**src/rtl/block_ram_word_writer.sv**
```systemverilog
// Stream-to-RAM loader: one DATA_WIDTH word per beat, lane-by-lane then address-by-address.
// Write port outputs are registered (latency 1); in_ready is high only in WRITE, so the stream stalls outside a job.
module block_ram_word_writer #(
  parameter int DATA_WIDTH = 8,
  parameter int DEPTH      = 64,
  parameter int NUM_WORDS  = 4,
  localparam int AW = $clog2(DEPTH),
  localparam int LW = (NUM_WORDS > 1) ? $clog2(NUM_WORDS) : 1
) (
  input  logic                  clk,
  input  logic                  rst,
  input  logic                  start,
  input  logic [AW-1:0]         base_addr,
  input  logic [AW:0]           num_addrs,
  input  logic [DATA_WIDTH-1:0] in_data,
  input  logic                  in_valid,
  output logic                  in_ready,
  output logic [DATA_WIDTH-1:0] wr_data,
  output logic [AW-1:0]         wr_addr,
  output logic [NUM_WORDS-1:0]  wr_en,
  output logic                  busy,
  output logic                  done
);

  typedef enum logic [1:0] {IDLE, WRITE, DONE} state_t;

  localparam logic [LW-1:0]        LAST_LANE = LW'(NUM_WORDS - 1);
  localparam logic [LW-1:0]        LANE_ONE  = LW'(1);
  localparam logic [AW-1:0]        ADDR_ONE  = AW'(1);
  localparam logic [AW:0]          REM_ONE   = (AW+1)'(1);
  localparam logic [AW:0]          REM_ZERO  = '0;
  localparam logic [NUM_WORDS-1:0] LANE0_EN  = NUM_WORDS'(1);

  state_t          state, state_nxt;
  logic [AW-1:0]   addr;
  logic [AW:0]     remaining;
  logic [LW-1:0]   lane;
  logic            beat;
  logic            last_lane;

  assign in_ready  = (state == WRITE);
  assign busy      = (state != IDLE);
  assign done      = (state == DONE);
  assign beat      = in_valid & in_ready;
  assign last_lane = (lane == LAST_LANE);

  always_ff @(posedge clk or posedge rst) begin
    if (rst) state <= IDLE;
    else     state <= state_nxt;
  end

  always_comb begin
    state_nxt = state;
    case (state)
      IDLE:  if (start) state_nxt = (num_addrs == REM_ZERO) ? DONE : WRITE;
      WRITE: if (beat && last_lane && remaining == REM_ONE) state_nxt = DONE;
      DONE:  state_nxt = IDLE;
      default: state_nxt = IDLE;
    endcase
  end

  // wr_en defaults to zero every cycle so a stall or job end never repeats a write
  always_ff @(posedge clk or posedge rst) begin
    if (rst) begin
      addr      <= '0;
      remaining <= '0;
      lane      <= '0;
      wr_data   <= '0;
      wr_addr   <= '0;
      wr_en     <= '0;
    end else begin
      wr_en <= '0;
      if (state == IDLE && start) begin
        addr      <= base_addr;
        remaining <= num_addrs;
        lane      <= '0;
      end else if (beat) begin
        wr_data <= in_data;
        wr_addr <= addr;
        wr_en   <= LANE0_EN << lane;
        if (last_lane) begin
          lane      <= '0;
          addr      <= addr + ADDR_ONE;
          remaining <= remaining - REM_ONE;
        end else begin
          lane <= lane + LANE_ONE;
        end
      end
    end
  end

endmodule
```
**config.mk**
```make
export PLATFORM = asap7
export DESIGN_NAME = block_ram_word_writer
export DESIGN_NICKNAME = d
export VERILOG_FILES = /design/src/rtl/block_ram_word_writer.sv
export SDC_FILE = /design/constraint.sdc
export NUM_CORES = 1
export LEC_CHECK = 0
export BUFFER_PORTS_ARGS = -buffer_cell BUFx2_ASAP7_75t_R
export CORE_MARGIN = 0.5
export CORE_UTILIZATION = 40
export CORNER = BC
export CTS_CLUSTER_DIAMETER = 50
export DETAILED_ROUTE_END_ITERATION = 7
export GPL_TIMING_DRIVEN = 0
export MAX_ROUTING_LAYER = M5
export PLACE_DENSITY = 0.6
export SLEW_MARGIN = 25
export SYNTH_ARGS = -nofsm -noshare
export SYNTH_HDL_FRONTEND = slang
export SYNTH_SLANG_ARGS = --single-unit
```
**constraint.sdc**
```tcl
# times in ps, capacitances in fF
create_clock -name clk -period 360 [get_ports clk]
set_input_delay 72 -clock clk [delete_from_list [all_inputs] [get_ports clk]]
set_output_delay 72 -clock clk [all_outputs]
set_load 1 [all_outputs]
```
**asap7_excerpts/config.mk**
```make
# From asap7/config.mk (excerpt)
# A value set with ?= is a default, which the design's own settings replace.
export DONT_USE_CELLS          = *x1p*_ASAP7* *xp*_ASAP7*
export DONT_USE_CELLS          += SDF* ICG*
export IO_PLACER_H             ?= M4
export IO_PLACER_V             ?= M5
export MIN_ROUTING_LAYER       ?= M2
export MIN_CLK_ROUTING_LAYER   ?= M4
export MAX_ROUTING_LAYER       ?= M7
```
**asap7_excerpts/tech.lef**
```lef
# From asap7/lef/asap7_tech_1x_201209.lef (excerpt)
LAYER M1
  TYPE ROUTING ;
  DIRECTION VERTICAL ;
  PITCH 0.036 ;
  WIDTH 0.018 ;
END M1
LAYER M2
  TYPE ROUTING ;
  DIRECTION HORIZONTAL ;
  WIDTH 0.018 ;
  PITCH 0.045 0.036 ;
END M2
LAYER M3
  TYPE ROUTING ;
  DIRECTION VERTICAL ;
  PITCH 0.036 ;
  WIDTH 0.018 ;
END M3
LAYER M4
  TYPE ROUTING ;
  DIRECTION HORIZONTAL ;
  PITCH 0.048 ;
  WIDTH 0.024 ;
END M4
LAYER M5
  TYPE ROUTING ;
  DIRECTION VERTICAL ;
  PITCH 0.048 ;
  WIDTH 0.024 ;
END M5
LAYER M6
  TYPE ROUTING ;
  DIRECTION HORIZONTAL ;
  PITCH 0.064 ;
  WIDTH 0.032 ;
END M6
LAYER M7
  TYPE ROUTING ;
  DIRECTION VERTICAL ;
  PITCH 0.064 ;
  WIDTH 0.032 ;
  TYPE ROUTING ;
  DIRECTION VERTICAL ;
END M7
# From asap7/lef/asap7sc7p5t_28_R_1x_220121a.lef (excerpt)
SITE asap7sc7p5t
  CLASS CORE ;
  SIZE 0.054 BY 0.270 ;
END asap7sc7p5t
```
**asap7_excerpts/setRC.tcl**
```tcl
# From asap7/setRC.tcl (excerpt)
# kohm/um and fF/um, for estimates until the routed wires are extracted.
set_layer_rc -layer M2 -resistance 4.62311E-02 -capacitance 1.84542E-01
set_layer_rc -layer M3 -resistance 3.63251E-02 -capacitance 1.53955E-01
set_layer_rc -layer M4 -resistance 2.03083E-02 -capacitance 1.89434E-01
set_layer_rc -layer M5 -resistance 1.93005E-02 -capacitance 1.71593E-01
set_layer_rc -layer M6 -resistance 1.18619E-02 -capacitance 1.76146E-01
set_layer_rc -layer M7 -resistance 1.25311E-02 -capacitance 1.47030E-01
set_wire_rc -signal -resistance 3.23151E-02 -capacitance 1.73323E-01
set_wire_rc -clock -resistance 5.13971E-02 -capacitance 1.44549E-01
```
**asap7_excerpts/cells.lib**
```liberty
/* Excerpt of the cell library that the flow read, with its values unchanged. Cells: for some kinds
   of gate, the type with the most total area after synthesis (run 1). Some cells of the worst setup
   path after synthesis (run 1) are included. Some of that path's arcs have their delay table, in
   full. Where several tables fit an arc's edges, the slowest sets its delay; tables that set no
   delay on this path are left out. Further tables are examples, with their first few index points
   only. All files have the units and conditions of the first. Everything else is left out. */
/* asap7/lib/NLDM/asap7sc7p5t_INVBUF_RVT_FF_nldm_220122.lib.gz */
library (asap7sc7p5t_INVBUF_RVT_FF_nldm_211120) {
  delay_model : table_lookup;
  capacitive_load_unit (1,ff);
  leakage_power_unit : "1pW";
  time_unit : "1ps";
  voltage_unit : "1V";
  nom_temperature : 0;
  nom_voltage : 0.77;
  operating_conditions (PVT_0P77V_0C) {
    process : 1;
    temperature : 0;
    voltage : 0.77;
  }
  lu_table_template (delay_template_7x7_x1) {
    variable_1 : input_net_transition;
    variable_2 : total_output_net_capacitance;
  }
  cell (INVx1_ASAP7_75t_R) {
    area : 0.04374;
    leakage_power () {
      value : 32.6162;
    }
    pin (Y) {
      direction : output;
      function : "!A";
      max_capacitance : 46.08;
    }
    pin (A) {
      direction : input;
      capacitance : 0.683716;
      rise_capacitance : 0.683678;
      fall_capacitance : 0.683716;
    }
  }
  cell (INVx4_ASAP7_75t_R) {
    area : 0.08748;
    pin (Y) {
      direction : output;
      function : "!A";
      max_capacitance : 184.32;
      timing () {
        related_pin : "A";
        timing_sense : negative_unate;
        timing_type : combinational;
        cell_rise (delay_template_7x7_x1) {
          index_1 ("5, 10, 20, 40, 80, 160, 320");
          index_2 ("2.88, 5.76, 11.52, 23.04, 46.08, 92.16, 184.32");
          values ( \
            "4.96715, 6.92982, 10.8259, 18.5034, 33.8293, 64.4853, 125.813", \
            "6.37304, 8.66203, 12.5825, 20.2706, 35.6585, 66.3182, 127.541", \
            "8.36715, 11.3592, 15.9754, 23.7326, 39.1023, 69.7476, 131.038", \
            "11.0882, 15.041, 21.2557, 30.6438, 46.227, 76.6859, 138.175", \
            "14.8616, 20.26, 28.5078, 41.0482, 59.808, 90.3756, 151.454", \
            "20.4777, 27.5281, 38.6794, 55.2706, 80.6182, 118.057, 180.04", \
            "28.8855, 38.342, 52.9133, 75.3849, 109.397, 159.118, 234.231" \
          );
        }
      }
    }
    pin (A) {
      direction : input;
      capacitance : 2.5933;
      rise_capacitance : 2.5933;
      fall_capacitance : 2.58961;
    }
  }
}
/* asap7/lib/NLDM/asap7sc7p5t_OA_RVT_FF_nldm_211120.lib.gz */
library (asap7sc7p5t_OA_RVT_FF_nldm_211120) {
  power_lut_template (power_template_7x7_x1) {
    variable_1 : input_transition_time;
    variable_2 : total_output_net_capacitance;
  }
  cell (OA21x2_ASAP7_75t_R) {
    area : 0.10206;
    leakage_power () {
      value : 118.393;
    }
    pin (Y) {
      direction : output;
      function : "(A1 * B) + (A2 * B)";
      max_capacitance : 92.16;
      internal_power () {
        related_pin : "B";
        when : "(!A1 * A2)";
        rise_power (power_template_7x7_x1) {
          index_1 ("5, 10");
          index_2 ("1.44, 2.88, 5.76");
          values ( \
            "0.2211, 0.231332, 0.242734", \
            "0.215092, 0.224645, 0.236653" \
          );
        }
      }
    }
    pin (A1) {
      direction : input;
      capacitance : 0.618357;
      rise_capacitance : 0.61012;
      fall_capacitance : 0.618357;
    }
    pin (A2) {
      direction : input;
      capacitance : 0.64849;
      rise_capacitance : 0.64849;
      fall_capacitance : 0.648421;
    }
    pin (B) {
      direction : input;
      capacitance : 0.636321;
      rise_capacitance : 0.636321;
      fall_capacitance : 0.629252;
    }
  }
}
/* asap7/lib/NLDM/asap7sc7p5t_SIMPLE_RVT_FF_nldm_211120.lib.gz */
library (asap7sc7p5t_SIMPLE_RVT_FF_nldm_250407) {
  lu_table_template (delay_template_7x7) {
    variable_1 : input_net_transition;
    variable_2 : total_output_net_capacitance;
  }
  cell (AND5x2_ASAP7_75t_R) {
    area : 0.2916;
    pin (Y) {
      direction : output;
      function : "(A * B * C * D * E)";
      max_capacitance : 368.64;
      timing () {
        related_pin : "E";
        timing_sense : positive_unate;
        timing_type : combinational;
        cell_rise (delay_template_7x7) {
          index_1 ("5, 10, 20, 40, 80, 160, 320");
          index_2 ("5.76, 11.52, 23.04, 46.08, 92.16, 184.32, 368.64");
          values ( \
            "35.9003, 44.987, 61.1572, 91.8857, 152.695, 274.155, 516.956", \
            "36.7176, 45.8078, 61.9676, 92.703, 153.517, 274.996, 517.848", \
            "37.9501, 47.04, 63.2101, 93.9456, 154.758, 276.242, 519.095", \
            "39.7124, 48.8193, 65.0136, 95.7728, 156.586, 278.061, 520.869", \
            "41.7991, 51.0256, 67.3478, 98.1788, 159.009, 280.44, 523.337", \
            "43.8943, 53.3024, 69.7457, 100.691, 161.687, 283.104, 525.983", \
            "44.7968, 54.7121, 71.6465, 102.9, 163.937, 285.655, 528.368" \
          );
        }
      }
    }
    pin (A) {
      direction : input;
      capacitance : 1.08663;
      rise_capacitance : 1.08328;
      fall_capacitance : 1.08663;
    }
    pin (B) {
      direction : input;
      capacitance : 1.0386;
      rise_capacitance : 1.0386;
      fall_capacitance : 1.00759;
    }
    pin (C) {
      direction : input;
      capacitance : 1.07039;
      rise_capacitance : 1.07039;
      fall_capacitance : 1.03911;
    }
    pin (D) {
      direction : input;
      capacitance : 1.03709;
      rise_capacitance : 1.03709;
      fall_capacitance : 1.00225;
    }
    pin (E) {
      direction : input;
      capacitance : 1.02537;
      rise_capacitance : 1.02537;
      fall_capacitance : 0.990492;
    }
  }
  cell (XNOR2x1_ASAP7_75t_R) {
    area : 0.17496;
    pin (Y) {
      direction : output;
      function : "(A * B) + (!A * !B)";
      max_capacitance : 46.08;
      timing () {
        related_pin : "B";
        timing_sense : positive_unate;
        timing_type : combinational;
        when : "A";
        cell_rise (delay_template_7x7) {
          index_1 ("5, 10, 20, 40, 80, 160, 320");
          index_2 ("0.72, 1.44, 2.88, 5.76, 11.52, 23.04, 46.08");
          values ( \
            "14.3222, 15.7682, 18.2231, 22.494, 30.3464, 45.5787, 75.8628", \
            "15.2475, 16.6891, 19.1478, 23.4367, 31.2991, 46.5346, 76.8268", \
            "16.9695, 18.4264, 20.9045, 25.2026, 33.086, 48.3294, 78.6228", \
            "19.5197, 21.0044, 23.5344, 27.9265, 35.9312, 51.2158, 81.4997", \
            "23.2016, 24.7284, 27.3424, 31.7906, 39.8175, 55.2088, 85.5677", \
            "27.9449, 29.6063, 32.3423, 36.9622, 45.0867, 60.4646, 90.863", \
            "33.4665, 35.3585, 38.4442, 43.3694, 51.7756, 67.3256, 97.8166" \
          );
        }
      }
    }
    pin (A) {
      direction : input;
      capacitance : 1.68122;
      rise_capacitance : 1.63658;
      fall_capacitance : 1.68122;
    }
    pin (B) {
      direction : input;
      capacitance : 1.69924;
      rise_capacitance : 1.68495;
      fall_capacitance : 1.69924;
    }
  }
}
/* asap7/lib/NLDM/asap7sc7p5t_SEQ_RVT_FF_nldm_220123.lib */
library (asap7sc7p5t_SEQ_RVT_FF_nldm_220123) {
  power_lut_template (passive_power_template_7x1) {
    variable_1 : input_transition_time;
  }
  cell (DFFASRHQNx1_ASAP7_75t_R) {
    area : 0.37908;
    leakage_power () {
      value : 190.671;
    }
    pin (QN) {
      direction : output;
      function : "IQN";
      max_capacitance : 46.08;
    }
    pin (CLK) {
      direction : input;
      capacitance : 0.503152;
      rise_capacitance : 0.503152;
      fall_capacitance : 0.502958;
      internal_power () {
        when : "(!D * !RESETN * !SETN * !QN)";
        rise_power (passive_power_template_7x1) {
          index_1 ("5, 10");
          values ( \
            "0.3345, 0.32966" \
          );
        }
      }
    }
    pin (D) {
      direction : input;
      capacitance : 0.623429;
      rise_capacitance : 0.623429;
      fall_capacitance : 0.620511;
    }
    pin (RESETN) {
      direction : input;
      capacitance : 0.802909;
      rise_capacitance : 0.802909;
      fall_capacitance : 0.800303;
    }
    pin (SETN) {
      direction : input;
      capacitance : 1.16446;
      rise_capacitance : 1.16211;
      fall_capacitance : 1.16446;
    }
    ff (IQN,IQNN) {
      clear : "!SETN";
      clocked_on : "CLK";
      next_state : "!D";
      preset : "!RESETN";
    }
  }
}
```
* After elaboration in Yosys (flattened, before gate mapping)
Cells that the tools add are included.
** Storage, ports and cells
- Register bits :: 35
- Output and inout bits :: 21
- Logic and storage cells :: 45
** Cells by class
- $add $sub $neg :: 3
- Equal/unequal tests :: 6
- Shifts and indexed selects :: 1
- Multiplexer cells :: 15
- Bitwise gates (word level) :: 2
- Reduce and logical (&&, ||, !) cells :: 11
** Operator list (count)
- $mux 7 :: 3
- $mux 6 :: 3
- $mux 2 :: 6
- $mux 4 :: 2
- $eq 7x1->1 const B :: 1
- $logic_not 7->1 :: 1
- $sub 7x1->7 const B :: 1
- $add 6x1->6 const B :: 1
- $reduce_and 2->1 :: 3
- $reduce_bool 2->1 :: 3
- $eq 2x2->1 const B :: 2
- $pmux 2 s2 :: 1
- $shl 1x2->4 const A :: 1
- $logic_and 1x1->1 :: 3
- $add 2x1->2 const B :: 1
- $eq 2x1->1 const B :: 1
- $logic_not 2->1 :: 1
- $ne 2x1->1 const B :: 1
- $ne 2x2->1 const B :: 1
- $and 1x1->1 :: 1
- $not 1->1 :: 1

* Logic depth before layout (Yosys ltp)
Gate-level depths: netlist (run 1).
- Depth in word-level cells :: 6
- Gate-level depth with buffers :: 6

* Worst setup path after synthesis (run 1)
Ideal clock, no wire load.
- Kind :: in2reg
- Start point :: in in_valid
- End point :: reg remaining[4]
- Data arrival time :: 198.6 ps
- Required time :: 345.4 ps
- Path slack :: 146.8 ps
- Cell stages on the path :: 6
- Buffers on the path :: 0
- Cells stage by stage :: INVx1 OR5x2 INVx4 AND5x2 XNOR2x1 AO21x2
** On the way
- Cells in the longest elaborated chain, start to end :: 3
** Ends and longest elaborated chain
- start, declared :: RTL line 16 : input logic in_valid,
- $and 1x1->1 :: RTL line 44 : assign beat = in_valid & in_ready;
- $reduce_bool 2->1 (no source line)
- $reduce_and 2->1 (no source line)
- end signal, assigned :: RTL line 75 : remaining <= num_addrs;
- end signal, assigned :: RTL line 84 : remaining <= remaining - REM_ONE;
- end, declared :: RTL line 36 : logic [AW:0] remaining;
No other way between the ends.
A chain may end at the register's enable or synchronous reset.

* Worst setup path in the final report (run 1)
- Start point :: reg state[0]
- End point :: out in_ready
** On the way
- Cells in the longest elaborated chain, start to end :: 1
** Ends and longest elaborated chain
- start, declared :: RTL line 34 : state_t state, state_nxt;
- start signal, assigned :: RTL line 49 : else state <= state_nxt;
- $eq 2x1->1 :: RTL line 41 : assign in_ready = (state == WRITE);
- end, declared :: RTL line 17 : output logic in_ready,
No other way between the ends.

* Use of the excerpt's cells after synthesis (run 1)
** Cells by type
- DFFASRHQNx1 :: count 35, total area 13.268 µm²
- OA21x2 :: count 17, total area 1.735 µm²
- INVx1 :: count 33, total area 1.443 µm²
- AND5x2 :: count 1, total area 0.292 µm²
- XNOR2x1 :: count 1, total area 0.175 µm²
- INVx4 :: count 1, total area 0.087 µm²
- other types (25) :: count 89, total area 8.879 µm²
- total :: count 177, total area 25.880 µm²

* Slew, load and delay along the worst setup path after synthesis (run 1)
Ideal clock, no wire load.
** Start of the path
- Kind :: in2reg
- Input arrival :: 72.0 ps
** Arcs
- INVx1 :: pins A to Y, transitions rise to fall, input transition 0.0 ps, fanout 2, output load 1.21 fF, arc delay 4.4 ps
- OR5x2 :: pins E to Y, transitions fall to fall, input transition 6.5 ps, fanout 3, output load 4.53 fF, arc delay 45.9 ps
- INVx4 :: pins A to Y, transitions fall to rise, input transition 22.4 ps, fanout 9, output load 6.49 fF, arc delay 12.4 ps
- AND5x2 :: pins E to Y, transitions rise to rise, input transition 15.3 ps, fanout 2, output load 2.21 fF, arc delay 31.8 ps
- XNOR2x1 :: pins B to Y, transitions rise to rise, input transition 14.8 ps, fanout 1, output load 0.64 fF, arc delay 15.9 ps
- AO21x2 :: pins A2 to Y, transitions rise to rise, input transition 14.1 ps, fanout 1, output load 0.62 fF, arc delay 16.2 ps
** At the end point
- Data arrival time :: 198.6 ps
- Required time :: 345.4 ps
- Path slack :: 146.8 ps

==> results of run 1 <==
## registers in the layout (all words and copies together), names as in the netlist
signal,flops
addr,6
lane,2
remaining,7
state,2
wr_addr,6
wr_data,8
wr_en,4
## Yosys cell counts
master                   number  area (um^2)
AO22x1_ASAP7_75t_R            1        0.131
OAI21x1_ASAP7_75t_R           4        0.467
XOR2x2_ASAP7_75t_R            1        0.160
OR5x2_ASAP7_75t_R             1        0.131
OR3x1_ASAP7_75t_R             6        0.525
AO221x1_ASAP7_75t_R           3        0.437
AND3x4_ASAP7_75t_R            1        0.204
AOI211x1_ASAP7_75t_R          1        0.175
BUFx6f_ASAP7_75t_R            1        0.146
NAND2x1_ASAP7_75t_R          10        0.875
NOR2x1_ASAP7_75t_R            2        0.175
INVx4_ASAP7_75t_R             1       0.0875
OR2x2_ASAP7_75t_R            10        0.875
XNOR2x2_ASAP7_75t_R           2        0.321
DFFASRHQNx1_ASAP7_75t_R      35         13.3
AO21x1_ASAP7_75t_R            8        0.700
INVx1_ASAP7_75t_R            33         1.44
BUFx2_ASAP7_75t_R             5        0.365
AND5x2_ASAP7_75t_R            1        0.292
OR4x1_ASAP7_75t_R             2        0.204
AND2x2_ASAP7_75t_R            8        0.700
BUFx3_ASAP7_75t_R             1       0.0875
AND3x1_ASAP7_75t_R            9        0.787
OA211x2_ASAP7_75t_R           6        0.700
AO21x2_ASAP7_75t_R            1        0.102
OA21x2_ASAP7_75t_R           17         1.74
AND2x4_ASAP7_75t_R            1        0.146
XNOR2x1_ASAP7_75t_R           1        0.175
TIEHIx1_ASAP7_75t_R           1       0.0437
INVx3_ASAP7_75t_R             1       0.0729
AO32x1_ASAP7_75t_R            3        0.350
## stage by stage
step            util  power (W)  cell area [um^2]  setup slack, ps  cells
2_1_floorplan      -   0.000507              27.4              147    211
3_3_place_gp   0.517   0.000572              32.3              126    314
3_5_place_dp   0.517   0.000574              32.3              126    314
4_1_cts        0.534   0.000696              33.4              144    322
5_1_grt        0.534   0.000716              33.4              138    322
6_report       0.534   0.000691              33.4              144    322
## power breakdown
part           switching [W]  total, W  leakage (nW)  internal [W]
sequential         0.0000475  0.000271          4.09      0.000224
clock              0.0000487  0.000123         0.902     0.0000747
combinational       0.000131  0.000297          11.3      0.000166
total               0.000227  0.000691          16.3      0.000464
## worst paths after layout
path	startpoint	end	slack (ps)	depth (start not counted)
worst max-delay path	state[0]	in_ready	144	3
worst min-delay path	base_addr[5]	addr[5]	48	2
worst max register to register	state[1]	remaining[4]	152	6
worst min register to register	wr_data[4]	wr_data[4]	49	2
max in group asynchronous	rst	remaining[0]	238	2
min in group asynchronous	rst	wr_en[1]	83	2
## final cells by class
cell class,count,area [um^2]
well taps,58,1.69
flip-flops and latches,35,13.3
inverters,35,1.60
multi-input cells,99,10.4
plain buffers,7,0.598
clock buffers,8,1.06
fillers,372,29.2
repair buffers,45,3.28
tie cells,35,1.53
## layer usage
layer  GRT usage  routed length, um
M5        0.0250                 16
M4        0.0235                 30
M7             -                  0
M3         0.148                223
M2         0.169                192
M6             -                  0
## kinds of logic (layout without fill, tap and decap cells)
kind of cell / Yosys count / count (layout)
AO/OA/AOI/OAI: 44 / 44
XOR/XNOR: 4 / 4
buffers and inverters: 42 / 95
flip-flops: 35 / 35
other: 1 / 35
AND/OR/NAND/NOR: 51 / 51
## layout by cell type, fill, tap and decap left out, types with 3 or more instances in the layout
| master | netlist | routed |
|---|---|---|
| BUFx2_ASAP7_75t_R | 5 | 55 |
| DFFASRHQNx1_ASAP7_75t_R | 35 | 35 |
| TIEHIx1_ASAP7_75t_R | 1 | 35 |
| INVx1_ASAP7_75t_R | 33 | 33 |
| OA21x2_ASAP7_75t_R | 17 | 17 |
| NAND2x1_ASAP7_75t_R | 10 | 10 |
| OR2x2_ASAP7_75t_R | 10 | 10 |
| AND3x1_ASAP7_75t_R | 9 | 9 |
| AND2x2_ASAP7_75t_R | 8 | 8 |
| AO21x1_ASAP7_75t_R | 8 | 8 |
| OR3x1_ASAP7_75t_R | 6 | 6 |
| OA211x2_ASAP7_75t_R | 6 | 6 |
| OAI21x1_ASAP7_75t_R | 4 | 4 |
| AO221x1_ASAP7_75t_R | 3 | 3 |
| AO32x1_ASAP7_75t_R | 3 | 3 |
| BUFx12_ASAP7_75t_R | 0 | 3 |
==> results.txt, run 1 <==
Of the synthesized area, sequential elements account for 0.513. The final weighted congestion in routability-driven placement came out at 0.507. The final clock period utilization by the worst path came out at 0.599.

The clock tree from TritonCTS is done. The top achievable clock speed is 4.63 GHz. The total DRC errors in the routed layout is 0. The setup TNS came out at 0 ps. The count of antenna diodes in the layout came out at 0. The die area is 81.8 um^2. The number of post-CTS setup repair buffers is 0. The worst-case clock skew came out at 2.98 ps. The number of resized instances in the post-cts repair step came out at 0. The net count of the finished layout came out at 288.

The number of buffers inserted for hold repair after clock tree synthesis is 0. The flow ran to the end, and the final reports show no timing, DRC or antenna violations. For this configuration, the core starts out at a cell density of 0.414. The type of the setup path with the least slack is reg -> out.

The per-instance average area after synthesis is 0.146 um^2. The worst hold path belongs to the class in -> reg. Counting every instance in the synthesized netlist gives 177. The count of synthesis-stage warnings from yosys came out at 1. The number of levels the H-tree was split into is 2. In this run the standard cell core region covers 62.6 um^2. The total via count in the routed design is 1828.

The element type at the critical path start is a register. The largest driver fanout on the critical path is 6. The complex-gate fraction of the synthesized area came to 0.185.

Relative to the synthesized area, the layout overhead comes to 29.1%. The number of sinks handled by clock tree synthesis came out at 35. Max-cap violations in this run came to 0. The detail route stage leaves a number of antenna-violating nets equal to 0.

The number of rows created at floorplan is 29. The largest buffer count on any clock path came out at 2. The total wire length came out at 462 um.

The first-pass GRT wire length is 735 um. Broken down by cell family, the worst path's largest delay share belongs to flip-flops. The number of detailed-route iterations in the first pass is 2. The worst path arrival time came out at 144 ps. Measured along the x axis, the die boundary spans 9.04 um. STA puts the critical path data required time at 288 ps. Setup repair after global routing left no endpoint under its margin. The buffering stage count on the worst path with inverters included is 2. Traced cell by cell, the critical path runs through INVx1, AND2x2, BUFx2. The cell area after technology mapping is 25.9 um^2. The clock network latency to the later pin of the worst-skew pair came out at 37 ps. The worst-case hold slack is 47.9 ps. The tightest slew margin relative to the limit is 0.307. The count of final max-slew check failures is 0. Setup violations remaining at the end of the flow were counted as 0. In this run, synthesis produced a sequential element count of 35. The total overflow left after global routing is 0. The root buffer cell chosen for the clock tree is BUFx2_ASAP7_75t_R. The number of different library cells in the post-synthesis netlist is 31. The count of final hold-check violations is 0. Dividing total power by cell area gives a power density of 20700 mW/mm^2. The via density per instance is 5.68.

In this run, CTS created clock tree buffers numbering 5. The area share of xor/xnor cells in the synthesized design came out at 0.0254. The adder-cell share of the synthesized area came out at 0. Clock-pin slew was measured on the worst setup and hold paths at 24 ps. By area, the combinational part of the netlist is dominated by simple AND/OR/NAND/NOR gates.

The starting DRC count in detailed routing is 31. STA classifies the critical path endpoint as an output port. The layout cell share with drive strength beyond 1 is 0.420.

In this run the static leakage power is 16.3 nW. The worst vdd rail ir drop is 3.89 mV. Entering global routing, the biggest net connects 36 pins. The number of global-route vias before repair is 1657.

The per-cell routed wire length came out at 1.43 um. The simple-gate share of the synthesized area came out at 0.190. The wire-length estimate of the detail-placed layout is 341 um. The maximum single-stage delay on the critical path came out at 58 ps. The chip height is 9.04 um.

The clock period minus worst slack came out at 216 ps. The actual slew at the worst max-slew pin is 222 ps. The total track usage is 0.0971. During placement, the flow inserted port buffers numbering 45. For this design the top-level I/O count stands at 46. The slowest stage cell on the critical path is DFFASRHQNx1_ASAP7_75t_R.
No activity file was read; power rests on OpenSTA's default activity.
==> run 2: changes to the inputs <==
--- a/config.mk
+++ b/config.mk
@@ -13,7 +13,7 @@
 export DETAILED_ROUTE_END_ITERATION = 7
 export GPL_TIMING_DRIVEN = 0
 export MAX_ROUTING_LAYER = M5
-export PLACE_DENSITY = 0.6
+export PLACE_DENSITY = 0.63
 export SLEW_MARGIN = 25
 export SYNTH_ARGS = -nofsm -noshare
 export SYNTH_HDL_FRONTEND = slang
==> constraint.sdc (replaced) <==
# times in ps, capacitances in fF
create_clock -name clk -period 180 [get_ports clk]
set_input_delay 36 -clock clk [delete_from_list [all_inputs] [get_ports clk]]
set_output_delay 36 -clock clk [all_outputs]
set_load 1 [all_outputs]
==> run 2 against run 1 <==
The run now ends with setup timing unresolved. Highest routed layer unchanged. Largest cell class unchanged. Critical path type is now reg -> reg. Power grew 100%. Combinational power grew 120%. Clock power grew 54%. Global-route usage grew 0.57 points. Cell count grew 2.2%. Wire length grew 4.8%. Clock-buffer cell count shrank 2. Die area is the same.
==> results.txt, run 2 (synthesis results as in run 1) <==
The largest registers in the layout are wr_data: 8 flops, remaining: 7 flops. The count of final hold-check violations is 0. In the finished design, the share of the clock period the worst path needs comes to 1.04. The amount of wire on M4 after detailed routing came out at 38 um. The worst pin sits at a relative slew slack of 0.314. Routability-driven placement finished with a final weighted congestion of 0.504. The number of sinks handled by clock tree synthesis is 35. The tree is rooted in a BUFx2_ASAP7_75t_R. The element type at the critical path start is a register. The worst-case register-to-register setup slack is -8 ps. The type of the setup path with the least slack is reg -> reg. The placed wire-length estimate after detailed placement is 351 um.

The number of nets still failing antenna checks after routing came out at 0. The number of global-route vias before repair came out at 1743. The die boundary width came out at 9.04 um.

The total track usage came out at 0.103. The run finished, with violations left. Of the cells placed in the final design, the portion with a size suffix greater than 1 is 0.450. The total DRC errors in the routed layout is 0. The setup TNS is -57.2 ps. The buffering stage count on the worst path with inverters included came out at 2. The number of levels the H-tree was split into came out at 2.

The most common cell after layout, fill and taps aside is BUFx2_ASAP7_75t_R. The count of antenna diodes in the layout came out at 0. Dividing total power by cell area gives a power density of 40200 mW/mm^2. The startpoint identified for the worst register-to-register timing path is state[1].

Based on the critical path, the design can be clocked at up to 5.33 GHz. The M3 wirelength from detailed routing came out at 231 um. The clock network latency to the later pin of the worst-skew pair came out at 39 ps. The number of flip-flops in the largest register is 8. The number of rows created at floorplan came out at 29.

The post-route non-filler standard cell count is 329. The net count of the finished layout came out at 295. The actual slew at the worst max-slew pin came out at 220 ps.

The per-cell routed wire length came out at 1.47 um. After detailed routing, the total wire length is 484 um. Among cell families on the critical path, the largest total delay comes from simple AND/OR/NAND/NOR gates.

The starting DRC count in detailed routing came out at 32. The routed length on M2 is 192 um. Counting buffers and inverters, the worst setup path is 6 cells deep. The worst setup path is captured at a register.

The final setup violation count came out at 10. The maximum single-stage delay on the critical path is 52 ps. The largest buffer count on any clock path came out at 2. In this run the critical register-to-register path is captured at remaining[4]. The die area is 81.8 um^2. The count of buffers from port buffering is 45.

The largest driver fanout on the critical path is 4. The via density per instance is 5.65. The number of buffers inserted for hold repair after clock tree synthesis came out at 0. At the worst endpoint, the required time is 206 ps.

Counting the buffers created by CTS gives 5. The worst-case clock skew is 3.64 ps. Tracing the worst setup path back leads to its startpoint at state[1]. The highest routed metal layer is M5. For this configuration, the core starts out at a cell density of 0.414. The checks that failed: setup timing. The count of final max-slew check failures is 0. The total via count in the routed design came out at 1859. The clock transition at the registers of the reported paths came out at 27 ps. In this run the worst hold path is classified as in -> reg.

More flip-flops sit in one register than any other, and that register is wr_data. The clock period minus worst slack came out at 188 ps. The area of the core is 62.6 um^2. The worst path arrival time came out at 214 ps.

The maximum number of pins on one net before global-route repair is 36. The first global-routing pass estimated 781 um of wire. Setup repair after global routing could not meet its margin everywhere. The worst-case IR drop observed on VDD is 7.78 mV. The count of maximum capacitance violations is 0.

The length in cells of the worst reg-to-reg path is 6. The number of detailed-route iterations in the first pass is 3. The hold path startpoint is base_addr[5]. Walking the worst path, the cells encountered are INVx3, OR5x2, INVx4, AND5x2, XNOR2x1, AO21x2.

After global routing the overflow that remains totals 0. The I/O pin count is 46. The area growth from synthesis to layout is 32.5%. The clock tree from TritonCTS is done. In the layout the commonest cells are 50 x BUFx2_ASAP7_75t_R, 35 x DFFASRHQNx1_ASAP7_75t_R, 35 x TIEHIx1_ASAP7_75t_R. For this design, the slowest cell found on the critical path is DFFASRHQNx1_ASAP7_75t_R.

Measured along the y axis, the die boundary spans 9.04 um. The worst setup slack after layout is -7.79 ps. The number of placed cells counting well taps is 314. The critical path endpoint is remaining[4].

The leakage component of the power came out at 17.9 nW.
==> run 2: cell count changes in the layout (fill, tap and decap cells not counted) <==
cell                 previous run  this run
AND2x2_ASAP7_75t_R              8         7
INVx5_ASAP7_75t_R               0         1
NAND2x2_ASAP7_75t_R             0         2
BUFx2_ASAP7_75t_R              55        50
INVx1_ASAP7_75t_R              33        32
AND3x2_ASAP7_75t_R              0         1
BUFx12_ASAP7_75t_R              3         1
INVx2_ASAP7_75t_R               0         1
AND3x1_ASAP7_75t_R              9         8
BUFx3_ASAP7_75t_R               1         8
INVx3_ASAP7_75t_R               1         2
BUFx6f_ASAP7_75t_R              1         6
NAND2x1_ASAP7_75t_R            10         8
AND2x4_ASAP7_75t_R              1         2
==> run 2: area by class of cell <==
class,count,area [um^2]
fill,378,28.3
sequential,35,13.3
multi-input combinational,99,10.6
timing repair buffer,53,4.17
tap,58,1.69
inverter,35,1.62
tie,35,1.53
buffer,6,0.685
clock buffer,6,0.598
clock inverter,2,0.175
==> run 2: how the worst min path moves through the flow <==
stage | to | slack [ps] | cells after the start
finish | addr[5] | 10 | 2
global route | addr[5] | 7 | 2
CTS | addr[5] | 9 | 2
detailed placement | wr_data[7] | 49 | 2
global placement | wr_data[7] | 49 | 2
floorplan | addr[5] | 43 | 1
==> run 2: routing by layer <==
layer | vias up | global-route usage
M1 | 726 | -
M2 | 1009 | 0.185
M3 | 93 | 0.151
M4 | 31 | 0.0251
M5 | 0 | 0.0283
M6 | 0 | -
M7 | - | -
==> run 2: power by group <==
group | internal, W | switching, W
Sequential | 0.000447 | 0.0000868
Clock | 0.0000829 | 0.000108
Combinational | 0.000371 | 0.000284
==> run 2: stage by stage <==
step	total power, W	setup slack (ps)	util	hold WS, ps	area [um^2]
floorplan	0.00102	-11.9	-	43.1	27.4
global placement	0.00115	-22.4	0.518	48.7	32.4
detailed placement	0.00115	-23.2	0.518	48.7	32.4
CTS	0.00139	-7.90	0.549	9.23	34.3
global route	0.00143	-11.9	0.548	7.07	34.3
finish	0.00138	-7.79	0.548	10.1	34.3
==> run 2: worst register-to-register path: cells and delay by family, from the launching register on <==
family	cells	stage delay, ps
compound gates	1	16
xor+xnor	1	17
buf+inv	2	20
flops	1	52
simple gates	2	72
==> run 2: timing repair <==
item | CTS | global route
pin swaps | 3 | 4
setup buffers | 8 | 0
endpoints found under the setup margin | 16 | 27
resized for setup | 13 | 2
==> run 3: changes to the inputs <==
--- a/config.mk
+++ b/config.mk
@@ -5,7 +5,7 @@
 export SDC_FILE = /design/constraint.sdc
 export NUM_CORES = 1
 export LEC_CHECK = 0
-export BUFFER_PORTS_ARGS = -buffer_cell BUFx2_ASAP7_75t_R
+export BUFFER_PORTS_ARGS = -buffer_cell BUFx3_ASAP7_75t_R
 export CORE_MARGIN = 0.5
 export CORE_UTILIZATION = 40
 export CORNER = BC
==> run 3 against run 2 <==
Power rose by 5.1%. Clock skew decreased by 0.46 ps. Utilization rose by 2.6 points. Critical path type unchanged. The run still ends with setup timing unresolved. Worst setup slack got worse by 3.4 ps.
==> results.txt, run 3 (synthesis results as in run 1) <==
The run finished, with violations left. The checks that failed: setup timing. Traced cell by cell, the critical path runs through INVx3, OR5x2, INVx4, AND5x2, XNOR2x1, AO21x2. The number of fillers in the final layout came out at 373.

The count of final max-slew check failures is 0. The count of final hold-check violations came out at 0. The cell sitting at the root of the clock tree is a BUFx2_ASAP7_75t_R. The total via count in the routed design is 1905. Entering global routing, the biggest net connects 36 pins. STA classifies the critical path endpoint as a register.

In this run the deepest clock path goes through 2 buffers. The number of nets still failing antenna checks after routing is 0. The slowest stage cell on the critical path is DFFASRHQNx1_ASAP7_75t_R. Leaving out fill and tap cells, the most frequent cell in the layout is BUFx3_ASAP7_75t_R.

After detailed routing, the average wire length per cell comes to 1.41 um. Once layout is complete, the utilization of the core stands at 0.574. The total DRC errors in the routed layout came out at 0. Summing all multi-input logic gate instances after layout gives 10.6 um^2. The number of antenna diodes in the final layout is 0. The routed design could run at a clock period as short as 191 ps. The post-route non-filler standard cell count is 338. Setup violations remaining at the end of the flow were counted as 14. The first detailed-routing pass took 2 iterations. The kind of cell with the highest combined delay along the critical path is simple AND/OR/NAND/NOR gates.

The critical path contains buffers and inverters numbering 2 combined. The clock network latency to the later pin of the worst-skew pair came out at 38 ps. The setup TNS came out at -68.3 ps. The number of placed cells counting well taps is 314. The worst-case clock skew is 3.18 ps. The maximum single-stage delay on the critical path is 51 ps. The clock transition at the registers of the reported paths is 24 ps. The number of rows created at floorplan came out at 29. The depth of the critical timing path with buffers and inverters included came out at 6. The die boundary width is 9.04 um. The register area came out at 13.3 um^2. The number of levels the H-tree was split into is 2. The actual slew at the worst max-slew pin is 73.5 ps. Setup repair after global routing could not meet its margin everywhere. The cell area power density came out at 40400 mW/mm^2.

Using the TritonRoute via totals, the vias-per-cell ratio works out to 5.64. From synthesis to final layout, the design area changed by 38.7%. The type of the setup path with the least slack is reg -> reg. The largest driver fanout on the critical path came out at 5.

The tightest slew margin relative to the limit came out at 0.770. The worst path arrival time is 216 ps. The routed length on M2 is 196 um. The total area inside the core boundary comes to 62.6 um^2. The layout cell share with drive strength beyond 1 came out at 0.461.

The total clock buffers created by CTS came out at 5. Summed over all layers, the routed wires come to 478 um. The register with the most flip-flops in the layout has 8 of them. Based on the critical path, the design can be clocked at up to 5.23 GHz. The total grt overflow is 0.

The first-pass GRT wire length is 737 um. The endpoint of the lowest-slack register-to-register path is remaining[4]. In this run the critical register-to-register path is launched from state[1]. The worst-case register-to-register setup slack is -11 ps. The leakage component of the power came out at 19.7 nW.

In the finished design, the share of the clock period the worst path needs comes to 1.06. TritonCTS built the clock tree. In the global route stage, overall resource usage came out at 0.0971. The count of maximum capacitance violations came out at 0. The count of buffers from port buffering is 45.

The floorplan step set the die height to 9.04 um. The length in cells of the worst reg-to-reg path is 6. In the layout the commonest cells are 58 x BUFx3_ASAP7_75t_R, 35 x DFFASRHQNx1_ASAP7_75t_R, 35 x TIEHIx1_ASAP7_75t_R.

The number of global-route vias before repair is 1667. The placed wire-length estimate after detailed placement came out at 332 um. The starting DRC count in detailed routing came out at 47. The worst-case hold slack came out at 8.58 ps. For this configuration, the core starts out at a cell density of 0.414. The M3 wirelength from detailed routing came out at 227 um. The amount of wire on M4 after detailed routing came out at 37 um.

In the final layout, the registers with the most flip-flops are wr_data: 8 flops, remaining: 7 flops. The number of sinks handled by clock tree synthesis came out at 35. The worst vdd rail ir drop came out at 7.54 mV. The net count of the finished layout came out at 304.

The element type at the critical path start is a register. The die area is 81.8 um^2. The final weighted congestion in routability-driven placement is 0.505. Ranked by flip-flop count, first place goes to wr_data. The tightest min-delay check is of the in -> async type. The worst setup slack after layout is -11.2 ps.

The I/O pin count came out at 46. The data required time at the worst endpoint came out at 205 ps.
-- run 3: timing repair --
item | CTS | global route
setup endpoints to repair | 14 | 26
gates resized for setup | 3 | 13
setup buffers | 6 | 6
hold buffers | 0 | 0
pin swaps | 3 | 1
cloned | 0 | 2
-- run 3: worst max-delay path by stage --
stage / end / slack, ps / from
3_3_place_gp: remaining[4] / -22 / state[1]
4_1_cts: remaining[4] / -14 / state[1]
5_1_grt: remaining[4] / -15 / state[1]
2_1_floorplan: remaining[4] / -12 / state[1]
3_5_place_dp: remaining[4] / -23 / state[1]
6_report: remaining[4] / -11 / state[1]
-- run 3: metrics by stage --
stage	cell area, um^2	setup slack (ps)	power, W
floorplan	27.4	-11.9	0.00102
global placement	33.1	-21.7	0.00118
detailed placement	33.1	-22.8	0.00118
CTS	34.6	-14.1	0.00140
global route	35.9	-15.2	0.00150
finish	35.9	-11.2	0.00145
-- run 3: power breakdown --
| group | internal (W) | total (W) | switching [W] |
|---|---|---|---|
| clock | 0.000103 | 0.000201 | 0.0000986 |
| combinational | 0.000422 | 0.000718 | 0.000296 |
| sequential | 0.000447 | 0.000531 | 0.0000842 |
-- run 3: layer usage --
| metal | global-route usage | part of all wire |
|---|---|---|
| M2 | 0.175 | 0.41 |
| M3 | 0.143 | 0.47 |
| M4 | 0.0219 | 0.077 |
| M5 | 0.0278 | 0.036 |
| M6 | - | 0 |
| M7 | - | 0 |
-- run 3: area by class of cell --
class | instances | share of cell area
flip-flops and latches | 35 | 0.370
multi-input cells | 99 | 0.295
repair buffers | 61 | 0.155
well taps | 58 | 0.0471
inverters | 35 | 0.0447
tie cells | 35 | 0.0426
plain buffers | 7 | 0.0223
clock buffers | 7 | 0.0215
clock inverters | 1 | 0.00203
